$ cat config.mk
export PLATFORM = asap7
export DESIGN_NAME = round_key_feeder_flat
export DESIGN_NICKNAME = d
export VERILOG_FILES = /design/src/rtl/arka_pkg.sv /design/src/rtl/round_key_feeder_if.sv /design/src/rtl/round_key_feeder.sv /design/src/flat_wrapper.sv
export SDC_FILE = /design/constraint.sdc
export NUM_CORES = 1
export LEC_CHECK = 0
export BUFFER_PORTS_ARGS = -buffer_cell BUFx4_ASAP7_75t_R
export CORE_ASPECT_RATIO = 0.7
export CORE_MARGIN = 1
export CORE_UTILIZATION = 42
export CORNER = TC
export DETAILED_ROUTE_END_ITERATION = 8
export PLACE_DENSITY_LB_ADDON = 0.12
export SLEW_MARGIN = 20
export SYNTH_ARGS = -nofsm -noshare
export SYNTH_HDL_FRONTEND = slang
export SYNTH_SLANG_ARGS = --single-unit
$ cat constraint.sdc
# times in ps, capacitances in fF
create_clock -name clk -period 470 [get_ports clk]
set_clock_uncertainty 5 [all_clocks]
set_input_delay 47 -clock clk [delete_from_list [all_inputs] [get_ports clk]]
set_output_delay 47 -clock clk [all_outputs]
set_load 10 [all_outputs]
$ cat src/rtl/arka_pkg.sv
// arka_pkg: shared widths, FSM state type and key-slot selector for the round key feeder.
package arka_pkg;

    localparam int RK_W     = 32;
    localparam int NUM_RK   = 8;
    localparam int KEYSET_W = RK_W * NUM_RK;

    typedef enum logic {
        IDLE  = 1'b0,
        SERVE = 1'b1
    } state_e;

    // Slot 0 lives in the most significant word of the key set.
    function automatic logic [RK_W-1:0] key_at(logic [KEYSET_W-1:0] ks, logic [2:0] k);
        return ks[KEYSET_W-1-RK_W*int'(k) -: RK_W];
    endfunction

endpackage

$ cat src/rtl/round_key_feeder_if.sv
// round_key_feeder_if: key load, control and round-key handshake bundle.
// dec_i exists only when KEY_REVERSE_EN is defined.
interface round_key_feeder_if;
    import arka_pkg::*;

    logic [KEYSET_W-1:0] keys_i;
    logic                load_i;
`ifdef KEY_REVERSE_EN
    logic                dec_i;
`endif
    logic                flush_i;
    logic                rk_ready_i;
    logic                rk_valid_o;
    logic [RK_W-1:0]     rk_o;
    logic [2:0]          rk_idx_o;
    logic                last_o;
    logic                busy_o;

    modport master (
        output keys_i, load_i,
`ifdef KEY_REVERSE_EN
        output dec_i,
`endif
        output flush_i, rk_ready_i,
        input  rk_valid_o, rk_o, rk_idx_o, last_o, busy_o
    );

    modport slave (
        input  keys_i, load_i,
`ifdef KEY_REVERSE_EN
        input  dec_i,
`endif
        input  flush_i, rk_ready_i,
        output rk_valid_o, rk_o, rk_idx_o, last_o, busy_o
    );

endinterface

$ cat src/rtl/round_key_feeder.sv
// round_key_feeder: serves ROUNDS round keys from an 8-key store over a valid/ready handshake.
// Optional KEY_REVERSE_EN latches dec_i at load and walks the store backwards.
module round_key_feeder
    import arka_pkg::*;
#(
    parameter int ROUNDS = 32
) (
    input logic              clk,
    input logic              rst_n,
    round_key_feeder_if.slave bus
);

    state_e              state_q, state_d;
    logic [7:0]          r_q, r_d;
    logic [KEYSET_W-1:0] store_q, store_d;
    logic [2:0]          k;
    logic                valid, last, hs;
`ifdef KEY_REVERSE_EN
    logic                dec_q, dec_d;
`endif

    always_ff @(posedge clk or negedge rst_n) begin
        if (!rst_n) begin
            state_q <= IDLE;
            r_q     <= '0;
            store_q <= '0;
`ifdef KEY_REVERSE_EN
            dec_q   <= 1'b0;
`endif
        end else begin
            state_q <= state_d;
            r_q     <= r_d;
            store_q <= store_d;
`ifdef KEY_REVERSE_EN
            dec_q   <= dec_d;
`endif
        end
    end

    always_comb begin
        valid = state_q == SERVE;
`ifdef KEY_REVERSE_EN
        k     = dec_q ? 3'd7 - r_q[2:0] : r_q[2:0];
`else
        k     = r_q[2:0];
`endif
        last  = valid && r_q == 8'(ROUNDS - 1);
        hs    = valid && bus.rk_ready_i;
    end

    // Flush dominates both a fresh load and an in-flight handshake.
    always_comb begin
        state_d = state_q;
        r_d     = r_q;
        store_d = store_q;
`ifdef KEY_REVERSE_EN
        dec_d   = dec_q;
`endif
        if (bus.flush_i) begin
            state_d = IDLE;
            r_d     = '0;
            store_d = '0;
`ifdef KEY_REVERSE_EN
            dec_d   = 1'b0;
`endif
        end else if (state_q == IDLE && bus.load_i) begin
            state_d = SERVE;
            r_d     = '0;
            store_d = bus.keys_i;
`ifdef KEY_REVERSE_EN
            dec_d   = bus.dec_i;
`endif
        end else if (hs) begin
            state_d = last ? IDLE : SERVE;
            r_d     = last ? 8'd0 : r_q + 8'd1;
        end
    end

    always_comb begin
        bus.rk_valid_o = valid;
        bus.busy_o     = valid;
        bus.last_o     = last;
        bus.rk_o       = valid ? key_at(store_q, k) : '0;
        bus.rk_idx_o   = valid ? k : 3'd0;
    end

endmodule

$ cat src/flat_wrapper.sv
// flat-port wrapper written by rule: the top's interface ports become plain ports
module round_key_feeder_flat import arka_pkg::*;
#(
    parameter int ROUNDS = 32
)
  (clk, rst_n, bus_keys_i, bus_load_i, bus_flush_i, bus_rk_ready_i, bus_rk_valid_o, bus_rk_o, bus_rk_idx_o, bus_last_o, bus_busy_o);
  round_key_feeder_if bus_i ();
  input logic clk;
  input logic rst_n;
  input wire logic [$bits(bus_i.keys_i)-1:0] bus_keys_i;
  input wire logic [$bits(bus_i.load_i)-1:0] bus_load_i;
  input wire logic [$bits(bus_i.flush_i)-1:0] bus_flush_i;
  input wire logic [$bits(bus_i.rk_ready_i)-1:0] bus_rk_ready_i;
  output wire logic [$bits(bus_i.rk_valid_o)-1:0] bus_rk_valid_o;
  output wire logic [$bits(bus_i.rk_o)-1:0] bus_rk_o;
  output wire logic [$bits(bus_i.rk_idx_o)-1:0] bus_rk_idx_o;
  output wire logic [$bits(bus_i.last_o)-1:0] bus_last_o;
  output wire logic [$bits(bus_i.busy_o)-1:0] bus_busy_o;
  assign bus_i.keys_i = bus_keys_i;
  assign bus_i.load_i = bus_load_i;
  assign bus_i.flush_i = bus_flush_i;
  assign bus_i.rk_ready_i = bus_rk_ready_i;
  assign bus_rk_valid_o = bus_i.rk_valid_o;
  assign bus_rk_o = bus_i.rk_o;
  assign bus_rk_idx_o = bus_i.rk_idx_o;
  assign bus_last_o = bus_i.last_o;
  assign bus_busy_o = bus_i.busy_o;
  round_key_feeder #(.ROUNDS(ROUNDS)) u_core (.clk(clk), .rst_n(rst_n), .bus(bus_i));
endmodule
==> flow_summary.yaml, run 1 <==
power:
  vdd_drop_max_uv: 3700
  cellLeakagePower_nw: 199
  finalPower_mw: 1.47
  power.density_nw_per_um2: 5380
clocking:
  cts_tree: "built"
  path_clk_slew_ps: 19
  htreeDepth: 1
  clk_latency_ps: 87
  cts_setup_buffers: 0
  ctsLongestPathBuffers: 3
  cts_root_buf: "BUFx8"
  cts_made_buffers: 16
  clock_sinks: 265
layout:
  ff_latch_area_um2: 100
  final_cells: 2356
  drive_gt1_frac: 0.464
  final_common_cell: "OA211x2"
  multi_input_area_um2: 90.8
  layout.nets: 2437
  postLayoutCoreUtil: 0.562
  most-common-layout-cells: "390 x OA211x2, 386 x NAND2x1, 297 x BUFx4, 265 x DFFASRHQNx1, 265 x TIEHIx1"
  synthToLayoutAreaGrowth_pct: 31.9
  antenna_cells: 0
  fillCellCount: 2622
timing:
  max_freq_ghz: 2.11
  min_period_ps: 475
  rsz0062_at_grt: "false"
  slew_viol_final: 0
  whs_ps: 6.84
  setup_violations: 4
  finalCritPeriodShare: 1.01
  worst_slew_pin_slew_ps: 268
  relSlewSlack: 0.163
  hold_viol: 0
  final.setup.tns_ps: -11.9
  worst_slack_ps: -4.75
worst_setup_path:
  worstPathBufferInverterCount: 2
  slowest_stage: "OA211x2"
  crit_chain: "BUFx4f > OA211x2 > OR3x1 > AND3x1 > BUFx4"
  path_delay_family: "buffers and inverters"
  critPathMaxFanout: 72
  required_ps: 418
  worstSetupEndpointType: "output port"
  crit_arrival_ps: 423
  reg2reg_setup_slack_ps: 78
  cpPeakStageDelay_ps: 81
  worstSetupStartpointType: "register"
  crit_type: "reg -> out"
logic_synthesis:
  syn_avg_cell_area_um2: 0.144
  postSynthCellCount: 1447
  synth_warnings: 1
  yosysTopAreaCell: "DFFASRHQNx1"
  synth_area_um2: 208
  synth.area.top_cells: "DFFASRHQNx1 48%, OA211x2 22%, NAND2x1 16%"
  ys_ff_latch: 265
  ys_seq_area_frac: 0.484
  yosysTopAreaCellShare: 0.484
  synth_cell_type_count: 20
global_route:
  grt_first_pass_wirelength_mm: 9.40
  overflow: 0
  grt_util_all_layers: 0.129
  grt_pass1_vias: 15345
  grt_max_degree: 121
route:
  post_drt_wl_per_cell_um: 2.76
  viasPerCell: 7.48
  wl_m2_mm: 2.52
  ant_nets: 0
  route.m3.wl_mm: 2.89
  num_vias: 17619
  drt_pass1_iterations: 4
  wl_m4_um: 810
  drtIter0Drc: 661
  drc: 0
  routed_wl_mm: 6.51
flow_run:
  drv_cap: 0
run_status:
  status: "complete, but fails checks"
  violations: "negative setup slack"
placement:
  dp_hpwl_mm: 4.64
  io_buffers: 298
  place_congestion: 0.624
  numPlacedInstances: 2067
die:
  rows: 68
  initial_core_util: 0.427
  ioPinCount: 299
  dieArea_um2: 589
  die_x_um: 28.6
  die_y_um: 20.6
  core-area_um2: 487
worst_hold_path:
  min_path_type: "in -> async"
==> synthesized netlist by cell type (all sizes together) <==
library cell	number
AND3	35
AO21	2
OR3	69
NOR2	4
AOI21	1
OAI21	6
AND2	1
BUF	141
OR4	1
AND5	1
NAND2	386
AO31	1
OR2	3
DFFASRHQN	265
INV	137
OA21	1
OR5	2
OA211	390
TIEHI	1
==> flip-flops by register name, indices dropped and copies added, names as in the netlist <==
signal / flops
u_core.store_q: 256
u_core.bus.busy_o: 1
u_core.r_q: 8
==> metrics by stage <==
step	cell area, µm²	worst slack, ps
detailed placement	248	90.0
CTS	274	8.75
floorplan	219	154
global placement	248	90.6
global route	274	2.76
finish	274	-4.75
==> layout make-up <==
type,count,area share
inverters,137,0.0221
flip-flops and latches,265,0.367
tie cells,265,0.0423
clock inverters,1,0.000266
well taps,171,0.0182
clock buffers,26,0.0233
multi-input cells,903,0.332
repair buffers,588,0.195
==> cell families after synthesis <==
kind of cell,synth area share
other,0.000211
buffers and inverters,0.0786
AO/OA/AOI/OAI,0.225
AND/OR/NAND/NOR,0.212
flip-flops,0.484
==> layer usage <==
layer	vias up	GRT usage	share of wire
M1	6169	-	-
M2	9720	0.330	0.39
M3	1466	0.231	0.44
M4	264	0.0424	0.12
M5	0	0.0348	0.046
M6	0	0	0
M7	-	0	0
==> worst min-delay path: stages <==
cell and delay [ps]:
BUFx2 13, BUFx2 16, BUFx8 23, BUFx6f 33
==> worst paths after layout <==
path / startpoint / endpoint / cells after the start
setup / recovery: u_core.r_q[0] / bus_rk_o[9] / 5
hold / removal: rst_n / u_core.store_q[192] / 4
setup reg to reg: u_core.bus.busy_o / u_core.store_q[174] / 4
hold reg to reg: u_core.r_q[3] / u_core.r_q[3] / 2
max in group asynchronous: rst_n / u_core.store_q[14] / 4
min in group clk: bus_keys_i[21] / u_core.store_q[21] / 3
==> report_power, final <==
part / switching, mW / total, mW / internal, mW
Sequential: 0.0464 / 0.561 / 0.514
Clock: 0.240 / 0.521 / 0.281
Combinational: 0.186 / 0.392 / 0.205
Total: 0.473 / 1.47 / 1.00
==> timing repair <==
action / CTS / global route
hold buffers: 262 / 0
setup endpoints to repair: 5 / 19
hold endpoints to repair: 322 / 0
Note: power is estimated with default switching activity, not from simulation.
==> inputs of run 2 (changes only) <==
--- a/config.mk
+++ b/config.mk
@@ -11,7 +11,6 @@
 export CORE_UTILIZATION = 42
 export CORNER = TC
 export DETAILED_ROUTE_END_ITERATION = 8
-export PLACE_DENSITY_LB_ADDON = 0.12
 export SLEW_MARGIN = 20
 export SYNTH_ARGS = -nofsm -noshare
 export SYNTH_HDL_FRONTEND = slang
==> flow_summary.yaml, run 2 (synthesis results as in run 1) <==
power:
  p_int_uw: 993
  seq_power_share: 0.380
  switching_power_uw: 477
  vdd_drop_max_uv: 4130
  power.density_nw_per_um2: 5340
  comb_power_share: 0.269
  switching_share: 0.325
  cellLeakagePower_nw: 203
  p_clk_frac: 0.350
timing:
  relSlewSlack: 0.373
  hold_viol: 0
  min_period_ps: 465
  finalCritPeriodShare: 0.989
  max_freq_ghz: 2.15
  slew_viol_final: 0
  setup_violations: 0
  worst_slew_pin_slew_ps: 201
clocking:
  cts_root_buf: "BUFx8"
  cts_made_buffers: 16
  clk_latency_ps: 87
  path_clk_slew_ps: 21
  htreeDepth: 1
  clock_sinks: 265
  ctsLongestPathBuffers: 3
  cts_tree: "built"
route:
  routed_wl_mm: 6.67
  ant_nets: 0
  drt_pass1_iterations: 4
  drc: 0
  drtIter0Drc: 645
  viasPerCell: 7.55
  post_drt_wl_per_cell_um: 2.83
  num_vias: 17790
worst_setup_path:
  crit_path_end: "bus_rk_o[0]"
  r2r_end: "u_core.store_q[200]"
  reg2reg_from: "u_core.bus.busy_o"
  crit_type: "reg -> out"
  reg2reg_setup_slack_ps: 81
  critPathMaxFanout: 72
  startpoint: "u_core.r_q[0]"
  r2r_cells: 4
  required_ps: 418
  crit_arrival_ps: 413
  worstSetupStartpointType: "register"
  worstSetupEndpointType: "output port"
layout:
  postLayoutCoreUtil: 0.566
  most-common-layout-cells: "390 x OA211x2, 377 x NAND2x1, 297 x BUFx4, 265 x DFFASRHQNx1, 265 x TIEHIx1"
  regMostFlops: "u_core.store_q"
  antenna_cells: 0
  largest_reg_flops: 256
  layout.nets: 2437
  final_common_cell: "OA211x2"
  fillCellCount: 2565
  final_cells: 2356
  synthToLayoutAreaGrowth_pct: 32.6
  drive_gt1_frac: 0.468
worst_hold_path:
  min_path_type: "in -> reg"
placement:
  dp_hpwl_mm: 4.71
  place_congestion: 0.621
  numPlacedInstances: 2061
  io_buffers: 298
die:
  ioPinCount: 299
  die_y_um: 20.6
  initial_core_util: 0.427
  rows: 68
  dieArea_um2: 589
  die_x_um: 28.6
  core-area_um2: 487
run_status:
  status: "finished clean"
global_route:
  grt_max_degree: 172
  grt_first_pass_wirelength_mm: 9.53
  grt_util_all_layers: 0.131
  overflow: 0
  grt_pass1_vias: 15489
flow_run:
  drv_cap: 0
==> run 2: cell types whose count changed in the layout (fill, tap and decap cells not counted), sizes merged <==
cell  change
BUF       -2
INV       +2
==> run 2: layer usage <==
metal / track usage / vias to the layer above / wire (µm)
M2: 0.337 / 9958 / 2610
M7: 0 / - / 0
M1: - / 6169 / -
M3: 0.239 / 1411 / 3000
M4: 0.0384 / 252 / 761
M5: 0.0353 / 0 / 301
M6: 0 / 0 / 0
==> run 2: power by group through the flow <==
stage               logic (mW)  clock network (mW)  registers [mW]
floorplan                0.242                   0           0.561
global placement         0.350                   0           0.569
detailed placement       0.350                   0           0.569
CTS                      0.389               0.517           0.559
global route             0.413               0.536           0.561
finish                   0.396               0.515           0.560
==> run 2: how the worst min path moves through the flow <==
stage	startpoint	slack (ps)	depth (start not counted)	endpoint
6_report	bus_keys_i[179]	8	3	u_core.store_q[179]
5_1_grt	bus_keys_i[179]	2	3	u_core.store_q[179]
4_1_cts	bus_keys_i[179]	5	3	u_core.store_q[179]
3_5_place_dp	rst_n	44	1	u_core.store_q[141]
3_3_place_gp	rst_n	45	1	u_core.store_q[139]
2_1_floorplan	rst_n	21	0	u_core.bus.busy_o
==> run 2: cell type report <==
cell class	instances	area, µm²	share of cell area
sequential	265	100	0.365
tap	171	4.99	0.0181
clock inverter	3	0.248	0.000900
tie	265	11.6	0.0421
timing repair buffer	588	54.6	0.198
inverter	137	6.07	0.0220
clock buffer	24	6.09	0.0221
multi-input combinational	903	91.4	0.332
==> run 2: critical path, cell delays in order, from the launching register on <==
cell and delay [ps]:
DFFASRHQNx1 69, BUFx4f 55, OA211x2 77, OR3x1 36, AND3x1 20, BUFx4 35
==> run 2: metrics by stage <==
| step | worst slack, ps | TNS [ps] | area [µm²] | power, mW | hold slack [ps] |
|---|---|---|---|---|---|
| floorplan | 154 | 0 | 219 | 0.803 | 20.8 |
| global placement | 102 | 0 | 248 | 0.919 | 45.1 |
| detailed placement | 104 | 0 | 248 | 0.919 | 44.0 |
| CTS | 10.5 | 0 | 273 | 1.46 | 4.75 |
| global route | -2.09 | -5.84 | 275 | 1.51 | 2.12 |
| finish | 5.37 | 0 | 275 | 1.47 | 7.74 |
==> run 2: what timing repair did <==
action	in CTS	in global routing
endpoints found under the hold margin	346	0
setup buffers	0	3
endpoints found under the setup margin	0	32
resized for setup	0	14
hold buffers	262	0
==> inputs of run 3 (changes only) <==
--- a/config.mk
+++ b/config.mk
@@ -11,6 +11,7 @@
 export CORE_UTILIZATION = 42
 export CORNER = TC
 export DETAILED_ROUTE_END_ITERATION = 8
+export PLACE_DENSITY = 0.72
 export SLEW_MARGIN = 20
 export SYNTH_ARGS = -nofsm -noshare
 export SYNTH_HDL_FRONTEND = slang
==> flow_summary.yaml, run 3 (synthesis results as in run 1) <==
run_status:
  status: "complete, but fails checks"
  violations: "negative setup slack"
worst_setup_path:
  worstSetupStartpointType: "register"
  worstSetupEndpointType: "output port"
  required_ps: 418
  reg2reg_setup_slack_ps: 87
  reg2reg_from: "u_core.bus.busy_o"
  r2r_end: "u_core.store_q[154]"
  critPathMaxFanout: 41
  r2r_cells: 4
  crit_arrival_ps: 422
  crit_type: "reg -> out"
clocking:
  clock_sinks: 265
  htreeDepth: 1
  cts_setup_buffers: 0
  cts_made_buffers: 16
  path_clk_slew_ps: 22
  clk_latency_ps: 87
  cts_root_buf: "BUFx8"
  cts_tree: "built"
  ctsLongestPathBuffers: 3
timing:
  final.setup.tns_ps: -10.7
  hold_viol: 0
  relSlewSlack: 0.385
  max_freq_ghz: 2.11
  setup_violations: 5
  worst_slack_ps: -3.64
  min_period_ps: 474
  finalCritPeriodShare: 1.01
  whs_ps: 7.64
  worst_slew_pin_slew_ps: 197
  slew_viol_final: 0
  rsz0062_at_grt: "true"
power:
  p_int_uw: 968
  comb_power_share: 0.271
  p_clk_frac: 0.346
  switching_share: 0.337
  seq_power_share: 0.383
  switching_power_uw: 492
  vdd_drop_max_uv: 3170
  power.density_nw_per_um2: 5300
  cellLeakagePower_nw: 202
route:
  routed_wl_mm: 6.55
  viasPerCell: 7.63
  num_vias: 18039
  drtIter0Drc: 680
  post_drt_wl_per_cell_um: 2.77
  drt_pass1_iterations: 4
  drc: 0
  ant_nets: 0
die:
  initial_core_util: 0.427
  rows: 68
  core-area_um2: 487
  die_x_um: 28.6
  ioPinCount: 299
  die_y_um: 20.6
  dieArea_um2: 589
layout:
  final_common_cell: "OA211x2"
  regMostFlops: "u_core.store_q"
  antenna_cells: 0
  largest_reg_flops: 256
  drive_gt1_frac: 0.466
  synthToLayoutAreaGrowth_pct: 32.5
  most-common-layout-cells: "390 x OA211x2, 386 x NAND2x1, 297 x BUFx4, 265 x DFFASRHQNx1, 265 x TIEHIx1"
  layout.nets: 2444
  fillCellCount: 2455
flow_run:
  drv_cap: 0
global_route:
  grt_util_all_layers: 0.130
  grt_max_degree: 130
  grt_pass1_vias: 15484
  overflow: 0
  grt-busiest-layer: "M2"
  grt_first_pass_wirelength_mm: 9.47
  m3_usage: 0.242
  use_m4: 0.0440
  grt.m2_usage: 0.318
placement:
  dp_slack_ps: 102
  io_buffers: 298
  place_congestion: 0.613
  dp_hpwl_mm: 4.69
worst_hold_path:
  min_path_type: "in -> async"
## run 3: power by group through the flow
| stage | combinational (mW) | clock (mW) | sequential, mW |
|---|---|---|---|
| floorplan | 0.242 | 0 | 0.561 |
| global placement | 0.349 | 0 | 0.570 |
| detailed placement | 0.350 | 0 | 0.569 |
| CTS | 0.389 | 0.507 | 0.559 |
| global route | 0.412 | 0.525 | 0.561 |
| finish | 0.396 | 0.505 | 0.559 |
## run 3: final cells by class
cell class,instances,area (µm²),share of cell area
multi-input cells,903,90.8,0.330
tie cells,265,11.6,0.0421
inverters,137,6.07,0.0220
repair buffers,595,55.0,0.200
clock inverters,10,0.977,0.00355
well taps,171,4.99,0.0181
clock buffers,18,5.22,0.0190
flip-flops and latches,265,100,0.365
## run 3: critical path, cell delays in order, from the launching register on
cell	delay [ps]
DFFASRHQNx1	70
INVx3	29
BUFx12f	37
OA211x2	64
OR3x1	34
AND3x1	22
BUFx4	37
## run 3: through the flow
step,cells,util,power [mW],cell area [µm²]
floorplan,1711,-,0.803,219
global placement,2071,0.511,0.919,249
detailed placement,2071,0.511,0.920,249
CTS,2362,0.563,1.46,274
global route,2364,0.565,1.50,275
finish,2364,0.565,1.46,275
## run 3: layer usage
metal | vias up | wire length, µm
M1 | 6184 | -
M2 | 10042 | 2360
M3 | 1545 | 2990
M4 | 266 | 890
M5 | 2 | 308
M6 | 0 | 0
M7 | - | 0
## run 3: timing repair
action / in CTS / in global routing
hold endpoints to repair: 347 / 0
setup endpoints to repair: 0 / 20
hold buffers: 263 / 0
## run 3: worst max path at each step
stage	slack, ps	to	from
floorplan	154	bus_rk_o[10]	u_core.r_q[0]
global placement	101	bus_rk_o[16]	u_core.r_q[0]
detailed placement	102	bus_rk_o[14]	u_core.r_q[0]
CTS	10	bus_last_o	u_core.r_q[1]
global route	-3	bus_rk_o[14]	u_core.r_q[1]
finish	-4	bus_rk_o[2]	u_core.r_q[0]
